Note: the PDK is modified. The flow below ran on ASAP7 with modified .lib files, in which the cells' delays, pin capacitances and power were randomly rescaled. The results are therefore not those of the original ASAP7. The other PDK files (.lef, .gds, wire RC) are unchanged.

### src/rtl/sm_ctrl_fsm.sv
// sm_ctrl_fsm: second-generation multicycle control FSM for the 16-bit simple RISC CPU.
// Drives datapath enables/selects, PC/IR/address registers and the memory command bus.
// Memory requests wait on mem_rdy with a WAIT_MAX cycle timeout (0 = wait forever).
// Optional feature: define SM_CTRL_PERF_EN to add the o_instret retired-fetch counter.
module sm_ctrl_fsm #(
    parameter int WAIT_MAX = 15
`ifdef SM_CTRL_PERF_EN
    ,parameter int CNT_W = 32
`endif
) (
    input  logic       clk,
    input  logic       reset,
    input  logic [2:0] i_opcode,
    input  logic [1:0] i_op,
    input  logic [2:0] i_cond,
    input  logic       i_Z,
    input  logic       i_N,
    input  logic       i_V,
    input  logic       i_mem_rdy,
    output logic       o_loada,
    output logic       o_loadb,
    output logic       o_loadc,
    output logic       o_loads,
    output logic       o_asel,
    output logic       o_bsel,
    output logic       o_write,
    output logic [3:0] o_nsel,
    output logic [3:0] o_vsel,
    output logic       o_load_ir,
    output logic       o_load_pc,
    output logic       o_reset_pc,
    output logic       o_load_addr,
    output logic       o_addr_sel,
    output logic [1:0] o_pc_sel,
    output logic [1:0] o_mem_cmd,
    output logic       o_halted,
    output logic       o_fault
`ifdef SM_CTRL_PERF_EN
    ,output logic [CNT_W-1:0] o_instret
`endif
);

    localparam int WCW = (WAIT_MAX < 2) ? 1 : $clog2(WAIT_MAX + 1);
    localparam logic [WCW-1:0] WAIT_LAST = (WAIT_MAX == 0) ? '0 : WCW'(WAIT_MAX - 1);

    typedef enum logic [4:0] {
        S_RST, S_IF_REQ, S_IF_LD, S_UPC, S_DEC,
        S_MOVI, S_GETA, S_GETB, S_ALU, S_WREG,
        S_MOV_B, S_MOV_C,
        S_LD_A, S_LD_ADD, S_LD_ADDR, S_LD_REQ, S_LD_WB,
        S_ST_A, S_ST_ADD, S_ST_ADDR, S_ST_C, S_ST_REQ,
        S_BR, S_BL, S_BX_B, S_BX_C, S_BX_PC, S_BLX,
        S_HALT, S_FAULT
    } state_t;

    typedef struct packed {
        logic       loada;
        logic       loadb;
        logic       loadc;
        logic       loads;
        logic       asel;
        logic       bsel;
        logic       write;
        logic [3:0] nsel;
        logic [3:0] vsel;
        logic       loadIr;
        logic       loadPc;
        logic       resetPc;
        logic       loadAddr;
        logic       addrSel;
        logic [1:0] pcSel;
        logic [1:0] memCmd;
        logic       halted;
        logic       fault;
    } ctrl_t;

    localparam logic [3:0] NSEL_R7 = 4'b1000;
    localparam logic [3:0] NSEL_RN = 4'b0100;
    localparam logic [3:0] NSEL_RD = 4'b0010;
    localparam logic [3:0] NSEL_RM = 4'b0001;
    localparam logic [3:0] VSEL_C  = 4'b0001;
    localparam logic [3:0] VSEL_PC = 4'b0010;
    localparam logic [3:0] VSEL_IM = 4'b0100;
    localparam logic [3:0] VSEL_MD = 4'b1000;
    localparam logic [1:0] PC_INC  = 2'b00;
    localparam logic [1:0] PC_REL  = 2'b01;
    localparam logic [1:0] PC_DP   = 2'b10;
    localparam logic [1:0] CMD_RD  = 2'b01;
    localparam logic [1:0] CMD_WR  = 2'b10;

    // Moore output word for each state; a taken branch only matters in S_BR
    function automatic ctrl_t stateOut(input state_t s, input logic taken);
        ctrl_t c;
        c = '0;
        case (s)
            S_RST:     begin c.resetPc = 1'b1; c.loadPc = 1'b1; end
            S_IF_REQ:  begin c.memCmd = CMD_RD; c.addrSel = 1'b1; end
            S_IF_LD:   begin c.loadIr = 1'b1; c.memCmd = CMD_RD; c.addrSel = 1'b1; end
            S_UPC:     begin c.loadPc = 1'b1; c.pcSel = PC_INC; end
            S_MOVI:    begin c.nsel = NSEL_RN; c.vsel = VSEL_IM; c.write = 1'b1; end
            S_GETA,
            S_LD_A,
            S_ST_A:    begin c.nsel = NSEL_RN; c.loada = 1'b1; end
            S_GETB,
            S_MOV_B:   begin c.nsel = NSEL_RM; c.loadb = 1'b1; end
            S_ALU:     begin c.loadc = 1'b1; c.loads = 1'b1; end
            S_WREG:    begin c.nsel = NSEL_RD; c.vsel = VSEL_C; c.write = 1'b1; end
            S_MOV_C,
            S_ST_C,
            S_BX_C:    begin c.asel = 1'b1; c.loadc = 1'b1; end
            S_LD_ADD,
            S_ST_ADD:  begin c.bsel = 1'b1; c.loadc = 1'b1; end
            S_LD_ADDR: begin c.loadAddr = 1'b1; end
            S_LD_REQ:  begin c.memCmd = CMD_RD; end
            S_LD_WB:   begin
                c.memCmd = CMD_RD;
                c.nsel   = NSEL_RD;
                c.vsel   = VSEL_MD;
                c.write  = 1'b1;
            end
            S_ST_ADDR: begin c.loadAddr = 1'b1; c.nsel = NSEL_RD; c.loadb = 1'b1; end
            S_ST_REQ:  begin c.memCmd = CMD_WR; end
            S_BR:      begin
                c.loadPc = taken;
                c.pcSel  = taken ? PC_REL : PC_INC;
            end
            S_BL:      begin
                c.nsel   = NSEL_R7;
                c.vsel   = VSEL_PC;
                c.write  = 1'b1;
                c.loadPc = 1'b1;
                c.pcSel  = PC_REL;
            end
            S_BX_B:    begin c.nsel = NSEL_RD; c.loadb = 1'b1; end
            S_BX_PC:   begin c.loadPc = 1'b1; c.pcSel = PC_DP; end
            S_BLX:     begin c.nsel = NSEL_R7; c.vsel = VSEL_PC; c.write = 1'b1; end
            S_HALT:    begin c.halted = 1'b1; end
            S_FAULT:   begin c.fault = 1'b1; end
            default:   ;
        endcase
        return c;
    endfunction

    state_t         r_state;
    ctrl_t          r_ctrl;
    logic [WCW-1:0] r_waitCnt;

    state_t         w_next;
    logic           w_condTrue;
    logic           w_condValid;
    logic           w_inReq;
    logic           w_timeout;

    assign w_inReq     = (r_state == S_IF_REQ) || (r_state == S_LD_REQ) || (r_state == S_ST_REQ);
    assign w_timeout   = (WAIT_MAX != 0) && (r_waitCnt == WAIT_LAST);
    assign w_condValid = (i_cond <= 3'd4);

    // Branch condition evaluation from the status flags
    always_comb begin
        w_condTrue = 1'b0;
        case (i_cond)
            3'b000:  w_condTrue = 1'b1;
            3'b001:  w_condTrue = i_Z;
            3'b010:  w_condTrue = ~i_Z;
            3'b011:  w_condTrue = i_N ^ i_V;
            3'b100:  w_condTrue = (i_N ^ i_V) | i_Z;
            default: w_condTrue = 1'b0;
        endcase
    end

    // Next-state selection, including decode and the memory wait/timeout
    always_comb begin
        w_next = r_state;
        case (r_state)
            S_RST:     w_next = S_IF_REQ;
            S_IF_REQ:  begin
                if (i_mem_rdy)      w_next = S_IF_LD;
                else if (w_timeout) w_next = S_FAULT;
            end
            S_IF_LD:   w_next = S_UPC;
            S_UPC:     w_next = S_DEC;
            S_DEC:     begin
                casez ({i_opcode, i_op})
                    5'b11010: w_next = S_MOVI;
                    5'b11000: w_next = S_MOV_B;
                    5'b101??: w_next = S_GETA;
                    5'b01100: w_next = S_LD_A;
                    5'b10000: w_next = S_ST_A;
                    5'b00100: w_next = S_BR;
                    5'b01011: w_next = S_BL;
                    5'b01000: w_next = S_BX_B;
                    5'b01010: w_next = S_BLX;
                    5'b111??: w_next = S_HALT;
                    default:  w_next = S_FAULT;
                endcase
            end
            S_MOVI:    w_next = S_IF_REQ;
            S_GETA:    w_next = S_GETB;
            S_GETB:    w_next = S_ALU;
            S_ALU:     w_next = (i_op == 2'b01) ? S_IF_REQ : S_WREG;
            S_WREG:    w_next = S_IF_REQ;
            S_MOV_B:   w_next = S_MOV_C;
            S_MOV_C:   w_next = S_WREG;
            S_LD_A:    w_next = S_LD_ADD;
            S_LD_ADD:  w_next = S_LD_ADDR;
            S_LD_ADDR: w_next = S_LD_REQ;
            S_LD_REQ:  begin
                if (i_mem_rdy)      w_next = S_LD_WB;
                else if (w_timeout) w_next = S_FAULT;
            end
            S_LD_WB:   w_next = S_IF_REQ;
            S_ST_A:    w_next = S_ST_ADD;
            S_ST_ADD:  w_next = S_ST_ADDR;
            S_ST_ADDR: w_next = S_ST_C;
            S_ST_C:    w_next = S_ST_REQ;
            S_ST_REQ:  begin
                if (i_mem_rdy)      w_next = S_IF_REQ;
                else if (w_timeout) w_next = S_FAULT;
            end
            S_BR:      w_next = w_condValid ? S_IF_REQ : S_FAULT;
            S_BL:      w_next = S_IF_REQ;
            S_BLX:     w_next = S_BX_B;
            S_BX_B:    w_next = S_BX_C;
            S_BX_C:    w_next = S_BX_PC;
            S_BX_PC:   w_next = S_IF_REQ;
            S_HALT:    w_next = S_HALT;
            S_FAULT:   w_next = S_FAULT;
            default:   w_next = S_FAULT;
        endcase
    end

    // State, registered Moore outputs and the memory wait counter
    always_ff @(posedge clk) begin
        if (reset) begin
            r_state   <= S_RST;
            r_ctrl    <= stateOut(S_RST, 1'b0);
            r_waitCnt <= '0;
        end else begin
            r_state <= w_next;
            r_ctrl  <= stateOut(w_next, w_condTrue);
            if (w_inReq && !i_mem_rdy && (w_next == r_state))
                r_waitCnt <= r_waitCnt + WCW'(1);
            else
                r_waitCnt <= '0;
        end
    end

    assign o_loada     = r_ctrl.loada;
    assign o_loadb     = r_ctrl.loadb;
    assign o_loadc     = r_ctrl.loadc;
    assign o_loads     = r_ctrl.loads;
    assign o_asel      = r_ctrl.asel;
    assign o_bsel      = r_ctrl.bsel;
    assign o_write     = r_ctrl.write;
    assign o_nsel      = r_ctrl.nsel;
    assign o_vsel      = r_ctrl.vsel;
    assign o_load_ir   = r_ctrl.loadIr;
    assign o_load_pc   = r_ctrl.loadPc;
    assign o_reset_pc  = r_ctrl.resetPc;
    assign o_load_addr = r_ctrl.loadAddr;
    assign o_addr_sel  = r_ctrl.addrSel;
    assign o_pc_sel    = r_ctrl.pcSel;
    assign o_mem_cmd   = r_ctrl.memCmd;
    assign o_halted    = r_ctrl.halted;
    assign o_fault     = r_ctrl.fault;

`ifdef SM_CTRL_PERF_EN
    logic [CNT_W-1:0] r_instret;

    // Count one instruction each time the PC is advanced past a fetch
    always_ff @(posedge clk) begin
        if (reset)
            r_instret <= '0;
        else if (r_state == S_UPC)
            r_instret <= r_instret + CNT_W'(1);
    end

    assign o_instret = r_instret;
`else
`endif

endmodule

### config.mk
export PLATFORM = asap7
export DESIGN_NAME = sm_ctrl_fsm
export DESIGN_NICKNAME = d
export VERILOG_FILES = /design/src/rtl/sm_ctrl_fsm.sv
export SDC_FILE = /design/constraint.sdc
export NUM_CORES = 1
export LEC_CHECK = 0
export ABC_CLOCK_PERIOD_IN_PS = 575
export BUFFER_PORTS_ARGS = -buffer_cell BUFx2_ASAP7_75t_R
export CORE_ASPECT_RATIO = 2
export CORE_MARGIN = 2
export CORE_UTILIZATION = 32
export CORNER = WC
export DETAILED_ROUTE_END_ITERATION = 8
export GPL_ROUTABILITY_DRIVEN = 0
export GPL_TIMING_DRIVEN = 1
export SETUP_SLACK_MARGIN = 5.0
export SKIP_LAST_GASP = 1
export SLEW_MARGIN = 25
export SYNTH_ARGS = -nofsm -noshare
export SYNTH_HDL_FRONTEND = slang
export SYNTH_SLANG_ARGS = --single-unit
export WC_NLDM_LIB_FILES = /design/modified/asap7sc7p5t_AO_RVT_SS_nldm_211120.lib /design/modified/asap7sc7p5t_INVBUF_RVT_SS_nldm_220122.lib /design/modified/asap7sc7p5t_OA_RVT_SS_nldm_211120.lib /design/modified/asap7sc7p5t_SIMPLE_RVT_SS_nldm_211120.lib /design/modified/asap7sc7p5t_SEQ_RVT_SS_nldm_220123.lib
### constraint.sdc
# times in ps, capacitances in fF
create_clock -name clk -period 575 [get_ports clk]
set_clock_uncertainty 5 [all_clocks]
set_input_delay 86.25 -clock clk [delete_from_list [all_inputs] [get_ports clk]]
set_output_delay 86.25 -clock clk [all_outputs]
set_load 2 [all_outputs]
### asap7_excerpts/config.mk
# Some lines of asap7/config.mk
# A value set with ?= is a default, which the design's own settings replace.
export DONT_USE_CELLS          = *x1p*_ASAP7* *xp*_ASAP7*
export DONT_USE_CELLS          += SDF* ICG*
export MIN_ROUTING_LAYER       ?= M2
export MIN_CLK_ROUTING_LAYER   ?= M4
export MAX_ROUTING_LAYER       ?= M7
### asap7_excerpts/tech.lef
# Some lines of asap7/lef/asap7_tech_1x_201209.lef
LAYER M2
  TYPE ROUTING ;
  DIRECTION HORIZONTAL ;
  WIDTH 0.018 ;
  PITCH 0.045 0.036 ;
END M2
LAYER M3
  TYPE ROUTING ;
  DIRECTION VERTICAL ;
  PITCH 0.036 ;
  WIDTH 0.018 ;
END M3
LAYER M4
  TYPE ROUTING ;
  DIRECTION HORIZONTAL ;
  PITCH 0.048 ;
  WIDTH 0.024 ;
END M4
LAYER M5
  TYPE ROUTING ;
  DIRECTION VERTICAL ;
  PITCH 0.048 ;
  WIDTH 0.024 ;
END M5
LAYER M6
  TYPE ROUTING ;
  DIRECTION HORIZONTAL ;
  PITCH 0.064 ;
  WIDTH 0.032 ;
END M6
LAYER M7
  TYPE ROUTING ;
  DIRECTION VERTICAL ;
  PITCH 0.064 ;
  WIDTH 0.032 ;
  TYPE ROUTING ;
  DIRECTION VERTICAL ;
END M7
# Some lines of asap7/lef/asap7sc7p5t_28_R_1x_220121a.lef
SITE asap7sc7p5t
  CLASS CORE ;
  SIZE 0.054 BY 0.270 ;
END asap7sc7p5t
### asap7_excerpts/setRC.tcl
# Some lines of asap7/setRC.tcl
# kohm/um and fF/um, for estimates until the routed wires are extracted.
set_layer_rc -layer M2 -resistance 4.62311E-02 -capacitance 1.84542E-01
set_layer_rc -layer M3 -resistance 3.63251E-02 -capacitance 1.53955E-01
set_layer_rc -layer M4 -resistance 2.03083E-02 -capacitance 1.89434E-01
set_layer_rc -layer M5 -resistance 1.93005E-02 -capacitance 1.71593E-01
set_layer_rc -layer M6 -resistance 1.18619E-02 -capacitance 1.76146E-01
set_layer_rc -layer M7 -resistance 1.25311E-02 -capacitance 1.47030E-01
set_wire_rc -signal -resistance 3.23151E-02 -capacitance 1.73323E-01
set_wire_rc -clock -resistance 5.13971E-02 -capacitance 1.44549E-01
### asap7_excerpts/modified/cells.lib
/* modified .lib (not the original values) */
/* Excerpt of the modified library that the flow read. Cells: for some kinds of gate, the type with
   the most total area after synthesis. It also covers part of the worst setup path after synthesis.
   Delay tables are given for some arcs of that path, cut to the rows and columns near its slews and
   loads. Where several tables fit an arc's edges, the slowest sets its delay; tables that set no
   delay on this path are left out. The other tables are samples, cut to their first index points.
   Units and nominal conditions, the same in each file, are given once. Other cells, attributes and
   tables are omitted. */
/* /design/modified/asap7sc7p5t_AO_RVT_SS_nldm_211120.lib (modified) */
library (asap7sc7p5t_AO_RVT_SS_nldm_211120) {
  delay_model : table_lookup;
  capacitive_load_unit (1,ff);
  leakage_power_unit : "1pW";
  time_unit : "1ps";
  voltage_unit : "1V";
  nom_voltage : 0.63;
  lu_table_template (delay_template_7x7_x1) {
    variable_1 : input_net_transition;
    variable_2 : total_output_net_capacitance;
  }
  cell (AO21x1_ASAP7_75t_R) {
    area : 0.08748;
    leakage_power () {
      value : 845.652;
    }
    pin (Y) {
      direction : output;
      function : "(A1 * A2) + (B)";
    }
    pin (A1) {
      direction : input;
      capacitance : 0.355009;
    }
    pin (A2) {
      direction : input;
      capacitance : 0.364494;
    }
    pin (B) {
      direction : input;
      capacitance : 0.365107;
    }
  }
  cell (AO32x1_ASAP7_75t_R) {
    area : 0.11664;
    pin (Y) {
      direction : output;
      function : "(A1 * A2 * A3) + (B1 * B2)";
      timing () {
        related_pin : "A3";
        timing_sense : positive_unate;
        timing_type : combinational;
        when : "(A1 * A2 * B1 * !B2)";
        cell_rise (delay_template_7x7_x1) {
          index_1 ("5, 10, 20");
          index_2 ("0.72, 1.44");
          values ( \
            "29.7003, 34.9599", \
            "30.7837, 36.0436", \
            "32.6885, 37.9434" \
          );
        }
      }
    }
    pin (A1) {
      direction : input;
      capacitance : 0.322215;
    }
    pin (A2) {
      direction : input;
      capacitance : 0.264169;
    }
    pin (A3) {
      direction : input;
      capacitance : 0.297496;
    }
    pin (B1) {
      direction : input;
      capacitance : 0.28662;
    }
    pin (B2) {
      direction : input;
      capacitance : 0.257435;
    }
  }
}
/* /design/modified/asap7sc7p5t_INVBUF_RVT_SS_nldm_220122.lib (modified) */
library (asap7sc7p5t_INVBUF_RVT_SS_nldm_211120) {
  lu_table_template (delay_template_7x7_x1) {
    variable_1 : input_net_transition;
    variable_2 : total_output_net_capacitance;
  }
  cell (BUFx2_ASAP7_75t_R) {
    area : 0.0729;
    leakage_power () {
      value : 1112.68;
    }
    pin (Y) {
      direction : output;
      function : "A";
      timing () {
        related_pin : "A";
        timing_sense : positive_unate;
        timing_type : combinational;
        cell_fall (delay_template_7x7_x1) {
          index_1 ("5, 10");
          index_2 ("2.88, 5.76");
          values ( \
            "20.3725, 25.3492", \
            "21.4039, 26.3877" \
          );
        }
      }
    }
    pin (A) {
      direction : input;
      capacitance : 0.390005;
    }
  }
  cell (INVx1_ASAP7_75t_R) {
    area : 0.04374;
    leakage_power () {
      value : 332.364;
    }
    pin (Y) {
      direction : output;
      function : "!A";
      timing () {
        related_pin : "A";
        timing_sense : negative_unate;
        timing_type : combinational;
        cell_rise (delay_template_7x7_x1) {
          index_1 ("5, 10, 20");
          index_2 ("0.72, 1.44, 2.88");
          values ( \
            "9.14115, 13.4534, 21.9684", \
            "10.7691, 15.1111, 23.6358", \
            "13.9932, 18.4265, 26.9704" \
          );
        }
      }
    }
    pin (A) {
      direction : input;
      capacitance : 0.596129;
    }
  }
}
/* /design/modified/asap7sc7p5t_OA_RVT_SS_nldm_211120.lib (modified) */
library (asap7sc7p5t_OA_RVT_SS_nldm_211120) {
  lu_table_template (delay_template_7x7_x1) {
    variable_1 : input_net_transition;
    variable_2 : total_output_net_capacitance;
  }
  power_lut_template (power_template_7x7_x1) {
    variable_1 : input_transition_time;
    variable_2 : total_output_net_capacitance;
  }
  cell (OA21x2_ASAP7_75t_R) {
    area : 0.10206;
    leakage_power () {
      value : 1222.88;
    }
    pin (Y) {
      direction : output;
      function : "(A1 * B) + (A2 * B)";
      timing () {
        related_pin : "A1";
        timing_sense : positive_unate;
        timing_type : combinational;
        cell_rise (delay_template_7x7_x1) {
          index_1 ("5, 10, 20");
          index_2 ("1.44, 2.88, 5.76");
          values ( \
            "21.1381, 25.1996, 32.2886", \
            "22.2099, 26.277, 33.3683", \
            "24.6265, 28.6742, 35.7709" \
          );
        }
      }
      internal_power () {
        related_pin : "B";
        when : "(!A1 * A2)";
        rise_power (power_template_7x7_x1) {
          index_1 ("5, 10, 20");
          index_2 ("1.44, 2.88, 5.76");
          values ( \
            "0.104617, 0.109213, 0.113495", \
            "0.103153, 0.107587, 0.111943", \
            "0.100681, 0.104696, 0.109046" \
          );
        }
      }
    }
    pin (A1) {
      direction : input;
      capacitance : 0.353973;
    }
    pin (A2) {
      direction : input;
      capacitance : 0.374618;
    }
    pin (B) {
      direction : input;
      capacitance : 0.36681;
    }
  }
}
/* /design/modified/asap7sc7p5t_SIMPLE_RVT_SS_nldm_211120.lib (modified) */
library (asap7sc7p5t_SIMPLE_RVT_SS_nldm_211120) {
  lu_table_template (delay_template_7x7_x1) {
    variable_1 : input_net_transition;
    variable_2 : total_output_net_capacitance;
  }
  power_lut_template (power_template_7x7_x1) {
    variable_1 : input_transition_time;
    variable_2 : total_output_net_capacitance;
  }
  cell (AND2x2_ASAP7_75t_R) {
    area : 0.08748;
    leakage_power () {
      value : 1558.34;
    }
    pin (Y) {
      direction : output;
      function : "(A * B)";
      internal_power () {
        related_pin : "B";
        rise_power (power_template_7x7_x1) {
          index_1 ("5, 10");
          index_2 ("1.44, 2.88, 5.76");
          values ( \
            "0.112467, 0.117367, 0.12172", \
            "0.111091, 0.115667, 0.120138" \
          );
        }
      }
    }
    pin (A) {
      direction : input;
      capacitance : 0.313247;
    }
    pin (B) {
      direction : input;
      capacitance : 0.343272;
    }
  }
  cell (AND5x1_ASAP7_75t_R) {
    area : 0.11664;
    pin (Y) {
      direction : output;
      function : "(A * B * C * D * E)";
      timing () {
        related_pin : "E";
        timing_sense : positive_unate;
        timing_type : combinational;
        cell_rise (delay_template_7x7_x1) {
          index_1 ("10, 20, 40");
          index_2 ("5.76, 11.52");
          values ( \
            "65.027, 91.4634", \
            "66.4023, 92.8515", \
            "68.6795, 95.1356" \
          );
        }
      }
    }
    pin (A) {
      direction : input;
      capacitance : 0.336717;
    }
    pin (B) {
      direction : input;
      capacitance : 0.30316;
    }
    pin (C) {
      direction : input;
      capacitance : 0.302233;
    }
    pin (D) {
      direction : input;
      capacitance : 0.302032;
    }
    pin (E) {
      direction : input;
      capacitance : 0.328646;
    }
  }
  cell (MAJx2_ASAP7_75t_R) {
    area : 0.13122;
    leakage_power () {
      value : 1668.2;
    }
    pin (Y) {
      direction : output;
      function : "(A * B) + (A * C) + (B * C)";
      timing () {
        related_pin : "A";
        timing_sense : positive_unate;
        timing_type : combinational;
        cell_rise (delay_template_7x7_x1) {
          index_1 ("5, 10");
          index_2 ("1.44, 2.88, 5.76");
          values ( \
            "26.6364, 31.5836, 40.1507", \
            "27.9177, 32.8511, 41.4286" \
          );
        }
      }
    }
    pin (A) {
      direction : input;
      capacitance : 0.455822;
    }
    pin (B) {
      direction : input;
      capacitance : 0.857909;
    }
    pin (C) {
      direction : input;
      capacitance : 0.723749;
    }
  }
  cell (NAND2x1_ASAP7_75t_R) {
    area : 0.08748;
    leakage_power () {
      value : 571.144;
    }
    pin (Y) {
      direction : output;
      function : "(!A) + (!B)";
      timing () {
        related_pin : "A";
        timing_sense : negative_unate;
        timing_type : combinational;
        cell_rise (delay_template_7x7_x1) {
          index_1 ("5, 10");
          index_2 ("0.72, 1.44, 2.88");
          values ( \
            "12.077, 15.9064, 23.4039", \
            "13.4035, 17.2658, 24.7945" \
          );
        }
      }
    }
    pin (A) {
      direction : input;
      capacitance : 0.795413;
    }
    pin (B) {
      direction : input;
      capacitance : 0.795022;
    }
  }
  cell (NOR2x1_ASAP7_75t_R) {
    area : 0.08748;
    leakage_power () {
      value : 1190.23;
    }
    pin (Y) {
      direction : output;
      function : "(!A * !B)";
    }
    pin (A) {
      direction : input;
      capacitance : 0.658143;
    }
    pin (B) {
      direction : input;
      capacitance : 0.668958;
    }
  }
  cell (NOR3x1_ASAP7_75t_R) {
    area : 0.16038;
    pin (Y) {
      direction : output;
      function : "(!A * !B * !C)";
      timing () {
        related_pin : "C";
        timing_sense : negative_unate;
        timing_type : combinational;
        cell_rise (delay_template_7x7_x1) {
          index_1 ("10, 20");
          index_2 ("0.72, 1.44, 2.88, 5.76");
          values ( \
            "16.5903, 20.6256, 28.6075, 44.4801", \
            "18.8171, 22.8743, 30.8484, 46.7468" \
          );
        }
      }
    }
    pin (A) {
      direction : input;
      capacitance : 0.865655;
    }
    pin (B) {
      direction : input;
      capacitance : 0.839125;
    }
    pin (C) {
      direction : input;
      capacitance : 0.807541;
    }
  }
  cell (OR3x1_ASAP7_75t_R) {
    area : 0.08748;
    leakage_power () {
      value : 636.922;
    }
    pin (Y) {
      direction : output;
      function : "(A) + (B) + (C)";
    }
    pin (A) {
      direction : input;
      capacitance : 0.373442;
    }
    pin (B) {
      direction : input;
      capacitance : 0.347414;
    }
    pin (C) {
      direction : input;
      capacitance : 0.347768;
    }
  }
  cell (OR5x1_ASAP7_75t_R) {
    area : 0.11664;
    pin (Y) {
      direction : output;
      function : "(A) + (B) + (C) + (D) + (E)";
      timing () {
        related_pin : "E";
        timing_sense : positive_unate;
        timing_type : combinational;
        cell_fall (delay_template_7x7_x1) {
          index_1 ("5, 10");
          index_2 ("0.72, 1.44, 2.88");
          values ( \
            "51.5666, 56.743, 64.9148", \
            "52.4155, 57.594, 65.7693" \
          );
        }
      }
    }
    pin (A) {
      direction : input;
      capacitance : 0.328479;
    }
    pin (B) {
      direction : input;
      capacitance : 0.295623;
    }
    pin (C) {
      direction : input;
      capacitance : 0.294572;
    }
    pin (D) {
      direction : input;
      capacitance : 0.295442;
    }
    pin (E) {
      direction : input;
      capacitance : 0.320736;
    }
  }
  cell (XNOR2x2_ASAP7_75t_R) {
    area : 0.16038;
    leakage_power () {
      value : 2295.97;
    }
    pin (Y) {
      direction : output;
      function : "(A * B) + (!A * !B)";
      timing () {
        related_pin : "B";
        timing_sense : positive_unate;
        timing_type : combinational;
        when : "A";
        cell_rise (delay_template_7x7_x1) {
          index_1 ("20, 40, 80");
          index_2 ("1.44, 2.88");
          values ( \
            "25.5116, 29.6066", \
            "30.267, 34.3371", \
            "37.8671, 42.0298" \
          );
        }
      }
    }
    pin (A) {
      direction : input;
      capacitance : 0.721753;
    }
    pin (B) {
      direction : input;
      capacitance : 0.687033;
    }
  }
}
/* /design/modified/asap7sc7p5t_SEQ_RVT_SS_nldm_220123.lib (modified) */
library (asap7sc7p5t_SEQ_RVT_SS_nldm_220123) {
  lu_table_template (delay_template_7x7) {
    variable_1 : input_net_transition;
    variable_2 : total_output_net_capacitance;
  }
  power_lut_template (passive_power_template_7x1) {
    variable_1 : input_transition_time;
  }
  cell (DFFHQNx1_ASAP7_75t_R) {
    area : 0.2916;
    leakage_power () {
      value : 2738.97;
    }
    pin (QN) {
      direction : output;
      function : "IQN";
      timing () {
        related_pin : "CLK";
        timing_sense : non_unate;
        timing_type : rising_edge;
        cell_rise (delay_template_7x7) {
          index_1 ("5, 10");
          index_2 ("0.72, 1.44");
          values ( \
            "56.4927, 62.7585", \
            "57.9744, 64.2359" \
          );
        }
      }
    }
    pin (CLK) {
      direction : input;
      capacitance : 0.451104;
      internal_power () {
        when : "(!D * !QN)";
        fall_power (passive_power_template_7x1) {
          index_1 ("5, 10");
          values ( \
            "0.460328, 0.458183" \
          );
        }
      }
    }
    pin (D) {
      direction : input;
      capacitance : 0.529973;
    }
    ff (IQN,IQNN) {
      clocked_on : "CLK";
      next_state : "!D";
    }
  }
}
(results with the modified .lib)
# The excerpt's cells in the synthesized netlist
# cell_type count area_um2
set synth_cells_by_type {}
lappend synth_cells_by_type {DFFHQNx1 35 10.206}
lappend synth_cells_by_type {OA21x2 19 1.939}
lappend synth_cells_by_type {AND2x2 22 1.925}
lappend synth_cells_by_type {INVx1 42 1.837}
lappend synth_cells_by_type {BUFx2 24 1.750}
lappend synth_cells_by_type {NOR2x1 15 1.312}
lappend synth_cells_by_type {OR3x1 13 1.137}
lappend synth_cells_by_type {AO21x1 11 0.962}
lappend synth_cells_by_type {NAND2x1 10 0.875}
lappend synth_cells_by_type {XNOR2x2 5 0.802}
lappend synth_cells_by_type {AND5x1 4 0.467}
lappend synth_cells_by_type {AO32x1 4 0.467}
lappend synth_cells_by_type {NOR3x1 2 0.321}
lappend synth_cells_by_type {OR5x1 2 0.233}
lappend synth_cells_by_type {MAJx2 1 0.131}
lappend synth_cells_by_type {{types not in the excerpt (23)} 81 9.317}
lappend synth_cells_by_type {{all cells} 290 33.680}

# Cell delays on the worst setup path before layout
# No wires, ideal clock.
dict set report synth_launch {
  path_type {input to register}
  input_arrival_ps 86.2
}
# cell_type pins edges in_slew_ps output_load_fF cell_delay_ps
set synth_path_arcs {}
lappend synth_path_arcs {BUFx2 {A to Y} {fall to fall} 0.0 3.77 20.9}
lappend synth_path_arcs {AND2x2 {A to Y} {fall to fall} 16.4 0.32 21.0}
lappend synth_path_arcs {OR5x1 {E to Y} {fall to fall} 7.1 0.29 48.8}
lappend synth_path_arcs {AO32x1 {B1 to Y} {fall to fall} 15.6 0.36 37.8}
lappend synth_path_arcs {AO21x1 {A2 to Y} {fall to fall} 13.5 1.16 29.9}
lappend synth_path_arcs {NOR3x1 {C to Y} {fall to rise} 17.4 2.65 29.0}
lappend synth_path_arcs {XNOR2x2 {B to Y} {rise to rise} 42.3 1.03 29.5}
lappend synth_path_arcs {AO32x1 {A3 to Y} {rise to rise} 12.0 1.03 33.4}
lappend synth_path_arcs {AND5x1 {E to Y} {rise to rise} 22.8 0.53 42.7}
dict set report synth_path_end {
  t_arrival_ps 379.3
  t_required_ps 546.2
  path_slack_ps 167.0
}

(results with the modified .lib)
==> summary.txt <==
Peak supply drop: 0.8077 mV
CTS Hold Buffers Added: 0
Outcome: finished, final reports clean
Crit path time final: 452.4 ps
Setup repair after global routing missed its margin: false
Clk Tree Root Cell: BUFx4_ASAP7_75t_R
Wire length reported by the detailed router: 738 µm
Final setup vio count: 0
Die Area: 208.3 µm²
Transition at the pin with the smallest max-transition slack: 110.9 ps
Warning count from the yosys run: 1
Setup crit start kind: flop
M2 global-route usage: 7.140%
Maximum achievable frequency: 2210 MHz
Cells after Synth: 290
Diodes inserted: 0
Number of gates given a new drive strength after cts: 0
Total chip power: 0.1309 mW
Number of port buffers: 39
Yosys cell types: 38
M4 usage: 0.8008%
Clock insertion delay at the later pin of the skew report: 48 ps
Overall Global Routing Usage: 4.417%
IO Pins: 40
Worst-path cell chain: BUFx3 -> INVx1 -> OR3x1 -> OA211x2 -> AO221x1 -> OR4x1 -> XNOR2x2 -> AO32x1 -> AND5x1
Hold Violations, Final: 0
Core area: 102.8 µm²
Placed cell count: 411
CTS Sinks: 35
Sequential area share after synthesis: 30.30%
Num CTS Buffers: 5
Clock-pin slew reported for the worst setup and hold paths after clock tree synthesis: 23 ps
Slowest cell on crit path: OR4x1_ASAP7_75t_R
Cell row count: 53
Post-detailed-route via-to-cell ratio: 5.833
Signal arrival time at the worst endpoint: 479 ps
Synth async-reset ratio: 0%
Data required, critical path: 602 ps
Worst Setup End Kind: flop
Final ANT Viol Nets: 0
Synth Net Count: 304
Post-synthesis area per instance: 0.1161 µm²
Post-CTS Setup Inserts: 0
Combined area of all synthesized cells: 33.68 µm²
Pwr/cell area: 3398 nW/µm²
Deepest level of the CTS H-tree: 2
First-pass GRT wire length: 1.163 mm
Critical Path Fanout Max: 18
Number of violations of the max-capacitance limit: 0
Effective utilization at floorplan: 32.77%
Area Growth Syn to Fin: 14.37%
Maximum root-to-sink buffer count: 2
Top Usage Layer GRT: M3
Leakage power: 312.2 nW
Filler-free cell count of the finished design: 419
Via count of the first global-routing pass: 2310
Share of post-route cells with drive strength above 1: 38.34%
Height of the die: 18.51 µm
Clock tree from TritonCTS: done
Nets: 326
Most instantiated flip-flop cell in the synthesis netlist: DFFHQNx1_ASAP7_75t_R
Final HPWL from detailed placement: 610.1 µm
Maximum number of pins on one net before global-route repair: 22
Max Slew Vio Count: 0
Max-slew headroom at the worst pin: 65.36%
Routed length per instance: 1.761 µm
Global Route M3 Usage: 10.75%
Die X-Extent: 11.25 µm
First DRT Iteration DRCs: 47
Maximum single-stage delay on the critical path: 67 ps
Total iterations of the first detailed-routing run: 2
Number of synthesized register bits: 35
Setup TNS: 0 ps
Remaining design rule violation count: 0
Hold/Removal Path Class: input port to flop
Critical Setup Path Class: flop to flop
Final period utilization: 78.68%
Grt total ovfl: 0
Via count: 2444
routing by layer:
metal / vias to the layer above / wire [µm]
M1: 1021 / -
M2: 1281 / 225
M3: 113 / 434
M4: 29 / 41
M5: 0 / 37
M6: 0 / 0
M7: - / 0
logic make-up (layout without fill, tap and decap cells):
group	after synthesis	after routing	share of synthesized area (%)
simple gates	116	116	32.99
buf+inv	72	95	12.38
compound gates	58	58	20.13
flops	35	35	30.30
xor+xnor	8	8	3.810
fa+ha+maj	1	1	0.3896
worst max-delay path: cells and delay by family, from the launching register on:
kind | cells | cell delay [ps]
compound gates | 3 | 113
xor+xnor | 1 | 38
flops | 1 | 60
buf+inv | 2 | 66
simple gates | 3 | 146
state kept, by name, summed over array words and instances (netlist names), 2 cells and up:
signal	flops
o_mem_cmd	2
o_pc_sel	2
r_waitCnt	4
r_state	5
o_vsel	4
o_nsel	4
Yosys cell counts, types with 2 or more instances:
library cell | number | area [µm²]
INVx1_ASAP7_75t_R | 42 | 1.837
DFFHQNx1_ASAP7_75t_R | 35 | 10.21
BUFx2_ASAP7_75t_R | 24 | 1.750
AND2x2_ASAP7_75t_R | 22 | 1.925
OA21x2_ASAP7_75t_R | 19 | 1.939
AND3x1_ASAP7_75t_R | 16 | 1.400
NOR2x1_ASAP7_75t_R | 15 | 1.312
AND4x1_ASAP7_75t_R | 13 | 1.327
OR3x1_ASAP7_75t_R | 13 | 1.137
AO21x1_ASAP7_75t_R | 11 | 0.9623
NAND2x1_ASAP7_75t_R | 10 | 0.8748
OR4x1_ASAP7_75t_R | 8 | 0.8165
AOI21x1_ASAP7_75t_R | 7 | 0.8165
OR2x2_ASAP7_75t_R | 6 | 0.5249
XNOR2x2_ASAP7_75t_R | 5 | 0.8019
AND5x1_ASAP7_75t_R | 4 | 0.4666
AO32x1_ASAP7_75t_R | 4 | 0.4666
OA211x2_ASAP7_75t_R | 4 | 0.4666
BUFx3_ASAP7_75t_R | 3 | 0.2624
NAND3x1_ASAP7_75t_R | 3 | 0.4811
OA31x2_ASAP7_75t_R | 3 | 0.6561
XOR2x2_ASAP7_75t_R | 3 | 0.4811
NOR3x1_ASAP7_75t_R | 2 | 0.3208
OAI21x1_ASAP7_75t_R | 2 | 0.2333
OAI22x1_ASAP7_75t_R | 2 | 0.2916
OR5x1_ASAP7_75t_R | 2 | 0.2333
metrics by stage:
step	hold slack [ps]	setup slack [ps]	cell area (µm²)	util, %
floorplan	68.11	167.0	33.68	-
global placement	66.07	131.3	37.78	36.76
detailed placement	67.92	128.3	37.78	36.76
CTS	51.59	126.8	38.52	37.48
global route	49.11	111.6	38.52	37.48
finish	50.58	122.6	38.52	37.48
final timing paths:
| check | from | to | slack, ps | cells after the start |
|---|---|---|---|---|
| setup / recovery | r_state[2] | o_vsel[2] | 123 | 9 |
| hold / removal | reset | o_reset_pc | 51 | 1 |
| setup reg to reg | r_state[2] | o_vsel[2] | 123 | 9 |
| hold reg to reg | r_waitCnt[2] | r_waitCnt[2] | 71 | 2 |
area by class of cell:
type | count | area [µm²]
Clock buffer | 5 | 0.5103
Clock inverter | 3 | 0.2333
Fill cell | 555 | 64.25
Inverter | 43 | 1.895
Multi-Input combinational cell | 183 | 19.30
Sequential cell | 35 | 10.21
Tap cell | 106 | 3.091
Timing Repair Buffer | 44 | 3.281
placed cells by master (no fill, tap or decap), types with 11 or more instances in the layout:
master / synthesis / layout
AND2x2_ASAP7_75t_R: 22 / 22
NOR2x1_ASAP7_75t_R: 15 / 15
AND4x1_ASAP7_75t_R: 13 / 13
AND3x1_ASAP7_75t_R: 16 / 16
AO21x1_ASAP7_75t_R: 11 / 11
OR3x1_ASAP7_75t_R: 13 / 13
OA21x2_ASAP7_75t_R: 19 / 19
DFFHQNx1_ASAP7_75t_R: 35 / 35
INVx1_ASAP7_75t_R: 42 / 42
BUFx2_ASAP7_75t_R: 24 / 39
where the power goes:
part           internal, mW  switching (mW)
registers            0.0613        0.000997
logic                0.0153          0.0170
clock network        0.0159          0.0200
No activity file was read; power rests on OpenSTA's default activity.
